## src/rtl/spi_master_link_pkg.sv

```systemverilog
// Shared SPI link definitions: FSM state encoding and the bus mode constants
// used by both the master and the slave receiver.
package spi_master_link_pkg;

  typedef enum logic [1:0] {IDLE, SETUP, XFER, HOLD} spi_state_t;

  // Mode 0: clock idles low, data sampled on the rising edge.
  localparam bit SPI_CPOL = 1'b0;
  localparam bit SPI_CPHA = 1'b0;

endpackage

```

## src/rtl/spi_master_link_if.sv

```systemverilog
// Request/response handshake between the ALU/flag side and the SPI master.
//  tx_data/tx_valid  : word to send and request (master -> link)
//  tx_ready/busy     : link state (link -> master)
//  rx_data/rx_valid  : received word and its 1-cycle update strobe
interface spi_master_link_if #(
  parameter int FRAME_W = 8
);
  logic [FRAME_W-1:0] tx_data;
  logic               tx_valid;
  logic               tx_ready;
  logic               busy;
  logic [FRAME_W-1:0] rx_data;
  logic               rx_valid;

  modport master (output tx_data, tx_valid,
                  input  tx_ready, busy, rx_data, rx_valid);
  modport slave  (input  tx_data, tx_valid,
                  output tx_ready, busy, rx_data, rx_valid);
endinterface

```

## src/rtl/spi_master_link_clk_div.sv

```systemverilog
// SCLK generator. Counts clk cycles only while enabled (XFER) and toggles
// sclk every CLK_DIV cycles, flagging which edge the toggle produces.
//  clk, reset : system clock, async active-high reset
//  en         : run the divider; when low the count and sclk are parked at idle
//  sclk       : registered SPI clock
//  rise_tick  : high in the cycle whose clk edge drives sclk high
//  fall_tick  : high in the cycle whose clk edge drives sclk low
module spi_master_link_clk_div
  import spi_master_link_pkg::*;
#(
  parameter int CLK_DIV = 4
) (
  input  logic clk,
  input  logic reset,
  input  logic en,
  output logic sclk,
  output logic rise_tick,
  output logic fall_tick
);
  localparam int DW = $clog2(CLK_DIV) + 1;

  logic [DW-1:0] div;
  logic          tc;

  assign tc        = en && (div == DW'(CLK_DIV - 1));
  assign rise_tick = tc && !sclk;
  assign fall_tick = tc &&  sclk;

  always_ff @(posedge clk or posedge reset) begin
    if (reset) begin
      div  <= '0;
      sclk <= SPI_CPOL;
    end else if (!en) begin
      div  <= '0;
      sclk <= SPI_CPOL;
    end else if (tc) begin
      div  <= '0;
      sclk <= ~sclk;
    end else begin
      div  <= div + DW'(1);
    end
  end
endmodule

```

## src/rtl/spi_master_link.sv

```systemverilog
// SPI mode-0 master. Sends one FRAME_W-bit word MSB first on mosi and
// captures the peripheral's word from miso in the same frame.
//  clk, reset : system clock, async active-high reset
//  bus        : request/response handshake (slave modport)
//  sclk       : SPI clock, idle low
//  mosi       : SPI data out
//  miso       : SPI data in (sampled on the edge that drives sclk high)
//  ss_n       : chip select, active low
module spi_master_link
  import spi_master_link_pkg::*;
#(
  parameter int CLK_DIV  = 4,
  parameter int FRAME_W  = 8,
  parameter int CS_SETUP = 2
) (
  input  logic                clk,
  input  logic                reset,
  spi_master_link_if.slave    bus,
  output logic                sclk,
  output logic                mosi,
  input  logic                miso,
  output logic                ss_n
);
  localparam int CW = $clog2(CS_SETUP) + 1;
  localparam int BW = $clog2(FRAME_W) + 1;

  spi_state_t         state;
  logic [CW-1:0]      cs_cnt;
  logic [BW-1:0]      bit_cnt;
  logic [FRAME_W-1:0] tx_shift;
  logic [FRAME_W-1:0] rx_shift;
  logic [FRAME_W-1:0] rx_data;
  logic               rx_valid;
  logic               xfer_en;
  logic               rise_tick;
  logic               fall_tick;

  assign bus.tx_ready = (state == IDLE);
  assign bus.busy     = (state != IDLE);
  assign bus.rx_data  = rx_data;
  assign bus.rx_valid = rx_valid;
  assign xfer_en      = (state == XFER);

  spi_master_link_clk_div #(.CLK_DIV(CLK_DIV)) u_clk_div (
    .clk       (clk),
    .reset     (reset),
    .en        (xfer_en),
    .sclk      (sclk),
    .rise_tick (rise_tick),
    .fall_tick (fall_tick)
  );

  always_ff @(posedge clk or posedge reset) begin
    if (reset) begin
      state    <= IDLE;
      cs_cnt   <= '0;
      bit_cnt  <= '0;
      tx_shift <= '0;
      rx_shift <= '0;
      rx_data  <= '0;
      rx_valid <= 1'b0;
      ss_n     <= 1'b1;
      mosi     <= 1'b0;
    end else begin
      rx_valid <= 1'b0;
      case (state)
        IDLE: begin
          // tx_ready is implied by being in IDLE
          if (bus.tx_valid) begin
            state    <= SETUP;
            cs_cnt   <= '0;
            bit_cnt  <= '0;
            tx_shift <= bus.tx_data;
            ss_n     <= 1'b0;
            mosi     <= bus.tx_data[FRAME_W-1];
          end
        end
        SETUP: begin
          if (cs_cnt == CW'(CS_SETUP - 1)) begin
            state  <= XFER;
            cs_cnt <= '0;
          end else begin
            cs_cnt <= cs_cnt + CW'(1);
          end
        end
        XFER: begin
          if (rise_tick) begin
            rx_shift <= {rx_shift[FRAME_W-2:0], miso};
            bit_cnt  <= bit_cnt + BW'(1);
          end
          // bit_cnt already counts the rise just finished; the fall after the
          // last rise ends the transfer with sclk back low.
          if (fall_tick) begin
            if (bit_cnt < BW'(FRAME_W)) begin
              mosi     <= tx_shift[FRAME_W-2];
              tx_shift <= {tx_shift[FRAME_W-2:0], 1'b0};
            end else begin
              state  <= HOLD;
              cs_cnt <= '0;
            end
          end
        end
        HOLD: begin
          if (cs_cnt == CW'(CS_SETUP - 1)) begin
            state    <= IDLE;
            ss_n     <= 1'b1;
            mosi     <= 1'b0;
            rx_data  <= rx_shift;
            rx_valid <= 1'b1;
          end else begin
            cs_cnt <= cs_cnt + CW'(1);
          end
        end
        default: state <= IDLE;
      endcase
    end
  end
endmodule

```

## src/flat_wrapper.sv

```systemverilog
// flat-port wrapper written by rule: the top's interface ports become plain ports
module spi_master_link_flat import spi_master_link_pkg::*;
#(
  parameter int CLK_DIV  = 4,
  parameter int FRAME_W  = 8,
  parameter int CS_SETUP = 2
)
  (clk, reset, sclk, mosi, miso, ss_n, bus_tx_data, bus_tx_valid, bus_tx_ready, bus_busy, bus_rx_data, bus_rx_valid);
  spi_master_link_if #(.FRAME_W(FRAME_W)) bus_i ();
  input  logic clk;
  input  logic reset;
  output logic sclk;
  output logic mosi;
  input  logic miso;
  output logic ss_n;
  input wire logic [$bits(bus_i.tx_data)-1:0] bus_tx_data;
  input wire logic [$bits(bus_i.tx_valid)-1:0] bus_tx_valid;
  output wire logic [$bits(bus_i.tx_ready)-1:0] bus_tx_ready;
  output wire logic [$bits(bus_i.busy)-1:0] bus_busy;
  output wire logic [$bits(bus_i.rx_data)-1:0] bus_rx_data;
  output wire logic [$bits(bus_i.rx_valid)-1:0] bus_rx_valid;
  assign bus_i.tx_data = bus_tx_data;
  assign bus_i.tx_valid = bus_tx_valid;
  assign bus_tx_ready = bus_i.tx_ready;
  assign bus_busy = bus_i.busy;
  assign bus_rx_data = bus_i.rx_data;
  assign bus_rx_valid = bus_i.rx_valid;
  spi_master_link #(.CLK_DIV(CLK_DIV), .FRAME_W(FRAME_W), .CS_SETUP(CS_SETUP)) u_core (.clk(clk), .reset(reset), .bus(bus_i), .sclk(sclk), .mosi(mosi), .miso(miso), .ss_n(ss_n));
endmodule
```

## config.mk

```make
export PLATFORM = asap7
export DESIGN_NAME = spi_master_link_flat
export DESIGN_NICKNAME = d
export VERILOG_FILES = /design/src/rtl/spi_master_link_pkg.sv /design/src/rtl/spi_master_link_if.sv /design/src/rtl/spi_master_link_clk_div.sv /design/src/rtl/spi_master_link.sv /design/src/flat_wrapper.sv
export SDC_FILE = /design/constraint.sdc
export NUM_CORES = 1
export LEC_CHECK = 0
export BUFFER_PORTS_ARGS = -buffer_cell BUFx2_ASAP7_75t_R
export CAP_MARGIN = 40
export CELL_PAD_IN_SITES_DETAIL_PLACEMENT = 1
export CELL_PAD_IN_SITES_GLOBAL_PLACEMENT = 2
export CORE_ASPECT_RATIO = 1.5
export CORE_MARGIN = 3
export CORE_UTILIZATION = 40
export CORNER = WC
export CTS_CLUSTER_SIZE = 24
export DETAILED_ROUTE_END_ITERATION = 16
export GPL_TIMING_DRIVEN = 1
export PLACE_DENSITY_LB_ADDON = 0.1
export SYNTH_ARGS = -nofsm -noshare
export SYNTH_HDL_FRONTEND = slang
export SYNTH_HIERARCHICAL = 1
export SYNTH_MINIMUM_KEEP_SIZE = 0
export SYNTH_SLANG_ARGS = --single-unit
```

## constraint.sdc

```tcl
# times in ps, capacitances in fF
create_clock -name clk -period 550 [get_ports clk]
set_input_delay 27.5 -clock clk [delete_from_list [all_inputs] [get_ports clk]]
set_output_delay 27.5 -clock clk [all_outputs]
set_load 1 [all_outputs]
```

* Word level (Yosys, flattened, before mapping) *
Index checks and enable logic that the tools add are counted.

operators by class
  add/sub/neg operators = 3
  order comparisons = 1
  equal/unequal tests = 14
  muxes and demuxes = 33
  bitwise gates (word level) = 1
  reduce and logical (&&, ||, !) cells = 17

operators with widths
  operator                                                count
  2-to-1 mux 7 bit                                        3
  2-to-1 mux 2 bit                                        10
  one-hot mux 2 bit (4 select lines)                      2
  one-hot mux 7 bit (2 select lines)                      1
  inequality test 2 x 1 -> 1 bit (second input constant)  6
  2-to-1 mux 1 bit                                        10
  AND reduction 5 bit                                     2
  2-to-1 mux 4 bit                                        2
  one-hot mux 4 bit (2 select lines)                      1
  AND reduction 4 bit                                     2
  2-to-1 mux 3 bit                                        2
  inequality test 2 bit (second input constant)           3
  AND reduction 3 bit                                     2
  nonzero test 2 bit                                      3
  adder 4 x 1 -> 4 bit (second input constant)            1
  equality test 2 x 1 -> 1 bit (second input constant)    2
  equality test 2 bit (second input constant)             2
  < comparator 4 bit (second input constant)              1
  AND reduction 2 bit                                     2
  adder 3 x 1 -> 3 bit (second input constant)            1
  equality test 3 x 2 -> 1 bit (second input constant)    1
  logical AND 1 bit                                       3
  one-hot mux 1 bit (3 select lines)                      1
  nonzero test 3 bit                                      1
  5 further kinds                                         5

word-level totals
  bits in registers = 38
  input port bits = 12
  output and inout port bits = 14
  logic and storage cells = 80

* Depth between registers and ports, before layout *
Gate-level depths: netlist of run 1.

  word-level depth = 5
  gate-level depth with buffers = 11
  gate-level depth less buffers = 8

* Modules after synthesis *
Netlist of run 1, hierarchy kept.

modules (own cells, without submodules)
  module                   times used  cells each  area each (µm²)  seq. area each (µm²)
  spi_master_link          1           167         24.917           12.889
  spi_master_link_clk_div  1           18          2.887            1.516

* Worst setup path before layout of run 1 *
No wires, ideal clock.

  kind = register to register
  start point = register u_core.state[1]
  end point = register u_core.bit_cnt[1]
  data arrival time = 489.9 ps
  data required time = 514.4 ps
  setup slack = 24.6 ps
  cell stages (with the launch flop) = 12
  buffers on the path = 3
  period minus slack after synthesis = 525.4 ps
  cells stage by stage = DFFASRHQNx1 BUFx6f INVx2 BUFx3 NAND2x1 INVx1 AND4x2 INVx1 OR3x1 BUFx3 OAI21x1 AND3x1

on the way
  word-level cells in the longest chain between the ends = 5
  elaborated cells on any way between the ends = 9

ends and longest elaborated chain
  what                                      RTL line                       RTL
  from (decl)                               spi_master_link.sv:27          spi_state_t state;
  from (signal assigned)                    spi_master_link.sv:55          state <= IDLE;
  from (signal assigned)                    spi_master_link.sv:70          state <= SETUP;
  from (signal assigned)                    spi_master_link.sv:80          state <= XFER;
  equality test 2 bit                       spi_master_link.sv:42          assign xfer_en = (state == XFER);
  via u_core.xfer_en                        spi_master_link.sv:34          logic xfer_en;
  logical AND 1 bit                         spi_master_link_clk_div.sv:25  assign tc = en && (div == DW'(CLK_DIV - 1));
  logical AND 1 bit                         spi_master_link_clk_div.sv:26  assign rise_tick = tc && !sclk;
  via u_core.rise_tick                      spi_master_link.sv:35          logic rise_tick;
  inequality test 2 x 1 -> 1 bit (no line)  n/a
  AND reduction 3 bit (no line)             n/a
  to (signal assigned)                      spi_master_link.sv:89          bit_cnt <= bit_cnt + BW'(1);
  to (decl)                                 spi_master_link.sv:29          logic [BW-1:0] bit_cnt;

The timed path passes the listed nets, and every way through them passes these cells.
A chain may end at the register's enable or synchronous reset.

* Worst setup path in the final report of run 1 *
  start point = register u_core.state[1]
  end point = register u_core.rx_shift[3]

on the way
  word-level cells in the longest chain between the ends = 4

ends and longest elaborated chain
  what                           RTL line                       RTL
  equality test 2 bit            spi_master_link.sv:42
  via u_core.xfer_en             spi_master_link.sv:34
  logical AND 1 bit              spi_master_link_clk_div.sv:25
  logical AND 1 bit              spi_master_link_clk_div.sv:26
  via u_core.rise_tick           spi_master_link.sv:35
  AND reduction 2 bit (no line)  n/a
  to (signal assigned)           spi_master_link.sv:88          rx_shift <= {rx_shift[FRAME_W-2:0], miso};
  to (decl)                      spi_master_link.sv:31          logic [FRAME_W-1:0] rx_shift;

The timed path passes the listed nets, and every way through them passes these cells.

==> reports/metrics.cfg, run 1 <==
[outcome]
status = completed

[power_and_ir_drop]
leakagePower_nw = 326.7
ir_worst_vdd_v = 0.001643
p_per_area_mw_per_mm2 = 8111

[placed_design]
io_buffers = 25
gp_congestion = 0.5031
detailed_place_hpwl_um = 415.5

[clock_network]
clk_pin_slew_ps = 53
postCtsSetupBuffers = 0
cts_tree = built
cts_sinks = 38
htreeDepth = 2
cts_buffer_depth = 2
clock_latency_ps = 78
clockRootBuffer = BUFx2
cts_buffers = 5

[detailed_routing]
wirelength_um = 549
detail_route.first_pass.iterations = 3
vias = 1803
drc = 0
vias_per_cell = 5.350
ant_nets = 0
drt_first_iter_violations = 41
wl_per_cell_um = 1.629

[grt]
grt_pass1_wl_um = 881
grt_use_total_pct = 3.318
use_m2_pct = 6.036
use_m3_pct = 7.151
gr-max-usage-layer = M3
gr-total-overflow = 0
m4_usage_pct = 1.929
grt_max_degree = 35
grt_pass1_vias = 1806

[synth]
synthTopCellsByArea = DFFASRHQNx1 52%, OA21x2 6.2%, INVx1 4.6%
ys_warn_count = 34
synth_flop_cell = DFFASRHQNx1
ys_types = 37
ys_ff_latch = 38
synth-async-reset-ratio_pct = 100.0
synth-seq-area-share_pct = 51.81
syn_inst = 185
synth_area_leader_cell = DFFASRHQNx1
synth_area_um2 = 27.80
syn_avg_cell_area_um2 = 0.1503
synth_top_area_share_pct = 51.81

[timing]
timing.final.max_slew_violations = 0
clock_skew_ps = 8.038
rsz0062_at_grt = false
worst_pin_slew_ps = 237.7
fmax_mhz = 2058
fin_setup_tns_ps = 0
finalSetupViolCount = 0
hold_violations = 0
timing.slew.headroom_pct = 25.72
period_needed_ps = 485.9
period_share_pct = 88.34

[floorplanning]
ios = 26
die_w_um = 12.81
initial_utilization_pct = 42.38
die-area_um2 = 207.6
core_um2 = 65.61
rows = 36
die_h_um = 16.21

[layout]
postLayoutCoreUtil_pct = 52.76
fillCellCount = 474
diodes = 0
syn2layout_area_growth_pct = 24.49
drive_gt1_share_pct = 37.74
fin_nets = 276

[job]
drv_cap = 0

[worst_hold_path]
hold_path.class = in2reg

[critical_path]
cp.arrival_ps = 534
cp_max_fo = 7
required_ps = 599
end_kind = flop
worstSetupPathType = reg2reg
critPathLaunchType = flop

[final cells by class]
type,count,area [um2],share of cell area [%]
Clock buffer,8,0.8165,2.359
Inverter,32,1.502,4.339
Multi-Input combinational cell,106,10.99,31.76
Sequential cell,38,14.41,41.62
Tap cell,72,2.100,6.066
Tie cell,38,1.662,4.802
Timing Repair Buffer,43,3.135,9.056
[flip-flops by register name (all words and copies together) (netlist names)]
| signal | count |
|---|---|
| u_core/mosi | 1 |
| u_core/bus.rx_data | 8 |
| u_core/rx_shift | 8 |
| u_core/bit_cnt | 4 |
| u_core/tx_shift | 7 |
| u_core/state | 2 |
| u_core/u_clk_div/div | 3 |
| u_core/u_clk_div/sclk | 1 |
| u_core/cs_cnt | 2 |
| u_core/ss_n | 1 |
| u_core/bus.rx_valid | 1 |
[cells in the mapped netlist, types with 3 or more instances]
master	instances
AND3x1	11
DFFASRHQNx1	38
INVx1	29
NAND2x1	13
AO21x1	13
AND2x2	12
BUFx3	4
AOI21x1	9
OA21x2	17
OR3x1	3
[layer usage]
layer,vias up,routed length [um]
M6,0,0
M5,0,17
M4,16,52
M2,1015,200
M3,58,278
M1,714,-
M7,-,0
[worst paths after layout]
kind | to | cells after the start | startpoint | slack, ps
min reg2reg | u_core/cs_cnt[1] | 1 | u_core/cs_cnt[1] | 80
min | u_core/tx_shift[4] | 3 | bus_tx_data[4] | 7
min in group asynchronous | u_core/u_clk_div/div[1] | 5 | reset | 32
max in group asynchronous | u_core/ss_n | 4 | reset | 387
max reg2reg | u_core/rx_shift[3] | 8 | u_core/state[1] | 64
max | u_core/rx_shift[3] | 8 | u_core/state[1] | 64
[repair_timing]
action | 4_1_cts | 5_1_grt
hold endpoints to repair | 7 | 9
gates resized for setup | 0 | 0
hold buffers | 7 | 7
endpoints found under the setup margin | 0 | 0
[cell usage in the layout (no fill, tap or decap), types with 2 or more instances in the layout]
master / count
INVx1: 28
AND2x2: 12
OR3x1: 3
TIEHIx1: 38
OR2x2: 2
AND4x2: 2
AND3x1: 11
OR2x6: 2
INVx2: 3
AO21x1: 13
NAND2x1: 13
AOI21x1: 9
DFFASRHQNx1: 38
OA21x2: 17
BUFx2: 49
NOR2x1: 2
OA211x2: 2
OR5x1: 2
OR4x1: 2
[worst max-delay path, cell delays in order (launching register included)]
cell,delay (ps)
DFFASRHQNx1,109
INVx2,21
NAND2x1,35
INVx1,48
AND4x2,68
INVx1,22
OR3x1,68
BUFx2,59
AOI21x1,24
[stage by stage]
step	power, mW	worst slack (ps)	instance area [um2]	std cells	hold WS (ps)
6_report	0.2807	64.14	34.61	337	6.515
5_1_grt	0.2948	38.87	34.61	337	1.107
4_1_cts	0.2835	61.09	34.10	330	0.1820
3_5_place_dp	0.2431	70.84	32.78	315	46.26
3_3_place_gp	0.2413	83.84	32.78	315	44.44
2_1_floorplan	0.2222	24.56	29.38	221	12.09
[cells by family (layout without fill, tap and decap cells)]
logic type | Yosys count | in the layout | share of synthesized area (%)
compound gates | 46 | 46 | 17.46
xor+xnor | 3 | 3 | 1.783
buf+inv | 39 | 83 | 8.338
flops | 38 | 38 | 51.81
other cells | 2 | 38 | 0.3146
simple gates | 57 | 57 | 20.29
[power breakdown]
group | internal (mW) | switching [mW] | total (mW)
clock | 0.0194 | 0.0200 | 0.0394
combinational | 0.0683 | 0.0649 | 0.133
sequential | 0.0931 | 0.0148 | 0.108
total | 0.181 | 0.0997 | 0.281
Note: power is estimated with default switching activity, not from simulation.
==> inputs of run 2 (changes only) <==
- ABC_AREA: unset -> 1
- CAP_MARGIN: 40 -> 20
- CORE_UTILIZATION: 40 -> 39
==> run 2 against run 1 <==
  * Sequential power shrank 61%
  * Count of clock-buffer cells in the layout shrank 2
  * Sequential cell count is the same
  * Register-to-register slack lost 39 ps
  * Clock skew grew 0.98 ps
  * Area after synthesis grew 6.7%
  * Via count grew 4.8%
  * Power shrank 71%
==> reports/metrics.cfg, run 2 <==
[timing]
timing.final.max_slew_violations = 0
rsz0062_at_grt = false
clock_skew_ps = 9.014
finalSetupViolCount = 0
fin_hold_ws_ps = 13.73
period_needed_ps = 524.9
worst_pin_slew_ps = 219.4
timing.slew.headroom_pct = 31.44
period_share_pct = 95.44
hold_violations = 0
fmax_mhz = 1905
fin_setup_tns_ps = 0

[clock_network]
cts_buffer_depth = 2
clock_latency_ps = 81
htreeDepth = 2
cts_tree = built
clockRootBuffer = BUFx2
cts_buffers = 5
postCtsSetupBuffers = 0
cts_sinks = 38
ctsResizeCount = 0
clk_pin_slew_ps = 53

[synth]
synth_area_um2 = 29.66
synthTopCellsByArea = DFFASRHQNx1 49%, NOR2x1 9.4%, AO21x1 7.7%
synth_flop_cell = DFFASRHQNx1
ys_ff_latch = 38
ys_types = 24
synth_area_leader_cell = DFFASRHQNx1
synth-xor-area-share_pct = 0.5408
synth-seq-area-share_pct = 48.57
syn_avg_cell_area_um2 = 0.1405
synthMostInstantiatedCell = DFFASRHQNx1
ys_warn_count = 34
synth_top_area_share_pct = 48.57
synth_compound_area_share_pct = 20.30
synth-async-reset-ratio_pct = 100.0
synthAdderAreaFrac_pct = 0
synth_comb_area_leader = simple AND/OR/NAND/NOR gates
syn_inst = 211
synth_common_cells = 38 x DFFASRHQNx1, 34 x INVx1, 32 x NOR2x1, 26 x AO21x1, 18 x NAND2x1
yosys.area_share.simple_pct = 21.88

[layout]
largestRegisters = u_core/bus.rx_data (8), u_core/rx_shift (8), u_core/tx_shift (7)
multi_input_area_um2 = 12.67
final_cell_mix = 48 x BUFx2, 38 x DFFASRHQNx1, 38 x TIEHIx1
area.sequential_um2 = 14.41
drive_gt1_share_pct = 24.40
layout_commonest_cell = BUFx2
fillCellCount = 519
diodes = 0
syn2layout_area_growth_pct = 23.30
fin_nets = 303

[placed_design]
detailed_place_hpwl_um = 422.9
gp_congestion = 0.5100
io_buffers = 25

[outcome]
status = completed

[worst_hold_path]
min_delay_path_depth = 3
min-delay-start = bus_tx_valid
hold_path.class = in2reg
min_to = u_core/ss_n

[detailed_routing]
ant_nets = 0
drc = 0
drt_first_iter_violations = 39
detail_route.first_pass.iterations = 2
m4_length_um = 41
wirelength_um = 552
wl_m3_um = 261
vias = 1889
wl_m2_um = 229
vias_per_cell = 5.147
wl_per_cell_um = 1.504

[floorplanning]
die_w_um = 13.12
die_h_um = 16.68
rows = 38
die-area_um2 = 218.8
core_um2 = 72.58
initial_utilization_pct = 40.86
ios = 26

[critical_path]
worst-path-stages = 7
r2r_start = u_core/state[0]
cp.arrival_ps = 571
r2r_setup_slack_ps = 25
r2r_cells = 7
crit_path_start = u_core/state[0]
worstPathBufferInverterCount = 3
r2r_end = u_core/tx_shift[2]
path_cells = INVx3 > NOR2x2 > BUFx2 > INVx2 > OAI21x1 > NOR2x1 > AOI21x1
cp_max_fo = 29
worstSetupPathType = reg2reg
end_kind = flop
crit_path_top_delay_cell = OAI21x1
critical_path.top_delay_family = buffers and inverters
required_ps = 596
crit_path_max_incr_delay_ps = 108
critPathLaunchType = flop

[grt]
grt_pass1_wl_um = 913
grt_use_total_pct = 3.191
gr-total-overflow = 0
grt_pass1_vias = 1846
grt_max_degree = 30

[power_and_ir_drop]
p_per_area_mw_per_mm2 = 2261
ir_worst_vdd_v = 0.001006
finalPower_mw = 0.08267
leakagePower_nw = 390.2

[job]
drv_cap = 0

==> run 2: cell types whose count changed in the layout (fill, tap and decap cells not counted), moves of 8 or more <==
| cell | before | now |
|---|---|---|
| AND2x2 | 12 | 4 |
| AND3x1 | 11 | 2 |
| OAI21x1 | 1 | 17 |
| NOR2x1 | 2 | 32 |
| OA21x2 | 17 | 1 |
| AO21x1 | 13 | 26 |
==> run 2: power by group <==
group	internal (mW)	switching, mW
clock network	0.0127	0.0209
logic	0.00276	0.00426
registers	0.0410	0.000669
total	0.0564	0.0259
==> run 2: logic make-up after synthesis <==
group           after synthesis
xor+xnor                      1
compound gates               58
other cells                   2
buf+inv                      46
simple gates                 66
flops                        38
==> run 2: worst reg2reg max path, stage delays in order (launching register included) <==
cell and delay [ps]:
DFFASRHQNx1 107, INVx3 30, NOR2x2 24, BUFx2 108, INVx2 36, OAI21x1 109, NOR2x1 51, AOI21x1 26
==> run 2: final cells by class <==
| class | count | share of cell area (%) |
|---|---|---|
| Tie cell | 38 | 4.545 |
| Tap cell | 76 | 6.061 |
| Multi-Input combinational cell | 125 | 34.65 |
| Inverter | 40 | 5.104 |
| Clock inverter | 1 | 0.1994 |
| Timing Repair Buffer | 43 | 8.573 |
| Clock buffer | 6 | 1.475 |
| Sequential cell | 38 | 39.39 |
==> run 2: timing repair <==
item,in CTS,in global routing
hold buffers,14,0
endpoints found under the hold margin,24,0
setup endpoints to repair,0,0
==> run 2: how the worst max path moves through the flow <==
stage | end | slack [ps]
3_5_place_dp | u_core/tx_shift[3] | 32
2_1_floorplan | u_core/bit_cnt[0] | 9
6_report | u_core/tx_shift[2] | 25
4_1_cts | u_core/tx_shift[2] | 26
3_3_place_gp | u_core/tx_shift[5] | 43
5_1_grt | u_core/tx_shift[2] | 1
==> run 2: metrics by stage <==
stage	instances	instance area (um2)	utilization [%]	setup slack (ps)
finish	367	36.57	50.38	25.06
floorplan	247	31.24	-	8.758
global placement	346	34.93	48.13	43.03
CTS	367	36.57	50.38	25.97
detailed placement	346	34.93	48.13	32.32
global route	367	36.57	50.38	1.285
==> run 2: per-layer routing <==
layer	share of wire (%)	up-vias	GRT usage (%)
M1	-	769	-
M2	41	1055	6.748
M3	47	50	6.083
M4	7.4	15	1.543
M5	3.4	0	1.208
M6	0	0	0
M7	0	-	0
==> inputs of run 3 (changes only) <==
- CORE_UTILIZATION: 39 -> 35
- clock period: 550 -> 460 ps (I/O delays scaled with it)
==> run 3 against run 2 <==
  * Via count decreased by 0.95%
  * Routed wire length increased by 0.91%
  * Clock power increased by 39%
  * Register-to-register slack improved by 4 ps
  * Critical path type unchanged
  * Critical endpoint is now u_core/tx_shift[0]
  * Largest power group unchanged
==> reports/metrics.cfg, run 3 (same netlist as run 2, synthesis figures left out) <==
[outcome]
status = completed

[timing]
clock_skew_ps = 5.475
fmax_mhz = 2321
timing.final.max_slew_violations = 0
rsz0062_at_grt = false
period_needed_ps = 430.8
fin_ws_ps = 29.22
fin_setup_tns_ps = 0
timing.slew.headroom_pct = 55.54
period_share_pct = 93.65
finalSetupViolCount = 0
hold_violations = 0
worst_pin_slew_ps = 142.3

[critical_path]
r2r_cells = 9
end_kind = flop
critical_path.top_delay_family = simple AND/OR/NAND/NOR gates
critPathLaunchType = flop
cp_max_fo = 13
crit_path_max_incr_delay_ps = 117
r2r_setup_slack_ps = 29
r2r_end = u_core/tx_shift[0]
crit_path_top_delay_cell = DFFASRHQNx1
cp.arrival_ps = 486
required_ps = 515
r2r_start = u_core/state[0]
path_cells = INVx5 > NOR2x2 > NAND2x2 > NOR3x2 > NAND2x1 > OAI21x1 > BUFx6f > OAI22x1 > BUFx2
worstPathBufferInverterCount = 3
worstSetupPathType = reg2reg

[floorplanning]
initial_utilization_pct = 36.85
die_w_um = 13.52
core_um2 = 80.48
die-area_um2 = 233.4
rows = 40
die_h_um = 17.27
ios = 26

[detailed_routing]
drt_first_iter_violations = 32
vias_per_cell = 5.030
vias = 1871
detail_route.first_pass.iterations = 4
ant_nets = 0
wirelength_um = 557
wl_per_cell_um = 1.497
drc = 0

[layout]
syn2layout_area_growth_pct = 25.86
largestRegisters = u_core/bus.rx_data (8), u_core/rx_shift (8), u_core/tx_shift (7)
layout_commonest_cell = BUFx2
drive_gt1_share_pct = 25.68
final_cell_mix = 42 x BUFx2, 38 x DFFASRHQNx1, 38 x TIEHIx1
fin_nets = 304
diodes = 0

[clock_network]
cts_buffer_depth = 2
postCtsSetupBuffers = 0
clockRootBuffer = BUFx4
cts_tree = built
cts_buffers = 5
ctsResizeCount = 0
holdBufCountCts = 13
cts_sinks = 38
clk_pin_slew_ps = 33
clock_latency_ps = 82
htreeDepth = 2

[grt]
grt_pass1_vias = 1934
grt_max_degree = 30
grt_use_total_pct = 3.153
grt_pass1_wl_um = 943
gr-total-overflow = 0

[power_and_ir_drop]
leakagePower_nw = 412.4
finalPower_mw = 0.1053
p_per_area_mw_per_mm2 = 2822
ir_worst_vdd_v = 0.001039

[placed_design]
io_buffers = 25
pre_cts_ws_ps = 41.04
detailed_place_hpwl_um = 428.7
gp_congestion = 0.5164

[job]
drv_cap = 0

[worst_hold_path]
hold_path.class = in2async

-- run 3: cell types whose count changed in the layout (fill, tap and decap cells not counted) --
| cell | previous run | this run |
|---|---|---|
| INVx2 | 6 | 5 |
| AND3x4 | 0 | 2 |
| AND3x1 | 2 | 0 |
| BUFx3 | 0 | 1 |
| BUFx6f | 0 | 1 |
| NOR2x1 | 32 | 31 |
| BUFx2 | 48 | 42 |
| NOR2x2 | 3 | 4 |
| INVx5 | 0 | 1 |
| BUFx4 | 0 | 5 |
-- run 3: worst max path at each step --
stage / startpoint / end / cells past startpoint
5_1_grt: u_core/state[0] / u_core/tx_shift[0] / 9
4_1_cts: u_core/state[0] / u_core/tx_shift[0] / 9
2_1_floorplan: u_core/state[0] / u_core/bit_cnt[0] / 10
3_5_place_dp: u_core/state[0] / u_core/bit_cnt[0] / 8
3_3_place_gp: u_core/state[0] / u_core/bit_cnt[0] / 8
6_report: u_core/state[0] / u_core/tx_shift[0] / 9
-- run 3: final cells by class --
cell class / instances / area, um2
fillers: 570 / 43.16
flip-flops and latches: 38 / 14.41
multi-input cells: 125 / 12.96
repair buffers: 44 / 3.295
well taps: 80 / 2.333
inverters: 40 / 1.910
tie cells: 38 / 1.662
clock buffers: 6 / 0.6853
clock inverters: 1 / 0.07290
-- run 3: worst reg2reg max path, delay by kind of cell (launching register included) --
family / cells / stage delay [ps]
buffers and inverters: 3 / 107
DFF: 1 / 117
AOI/OAI and AO/OA: 2 / 51
and+or+nand+nor: 4 / 132
-- run 3: layer usage --
metal  vias to the layer above  global-route usage (%)  wire, um
M7                           -                       0         0
M4                          18                   1.691        45
M2                        1045                   5.968       206
M5                           0                   1.133        18
M6                           0                       0         0
M3                          37                   6.550       287
M1                         771                       -         -
-- run 3: metrics by stage --
| stage | hold WS (ps) | util, % | cell area [um2] | instances |
|---|---|---|---|---|
| 6_report | 4.977 | 46.38 | 37.32 | 372 |
| 4_1_cts | 3.380 | 46.38 | 37.32 | 372 |
| 3_5_place_dp | 41.36 | 44.26 | 35.62 | 352 |
| 2_1_floorplan | 7.589 | - | 31.67 | 247 |
| 5_1_grt | 4.514 | 46.38 | 37.32 | 372 |
| 3_3_place_gp | 41.00 | 44.26 | 35.62 | 352 |
-- run 3: report_power, final --
group,total (mW),switching (mW),internal [mW]
combinational,0.00846,0.00501,0.00313
sequential,0.0501,0.000833,0.0492
clock,0.0467,0.0249,0.0218
total,0.105,0.0308,0.0741
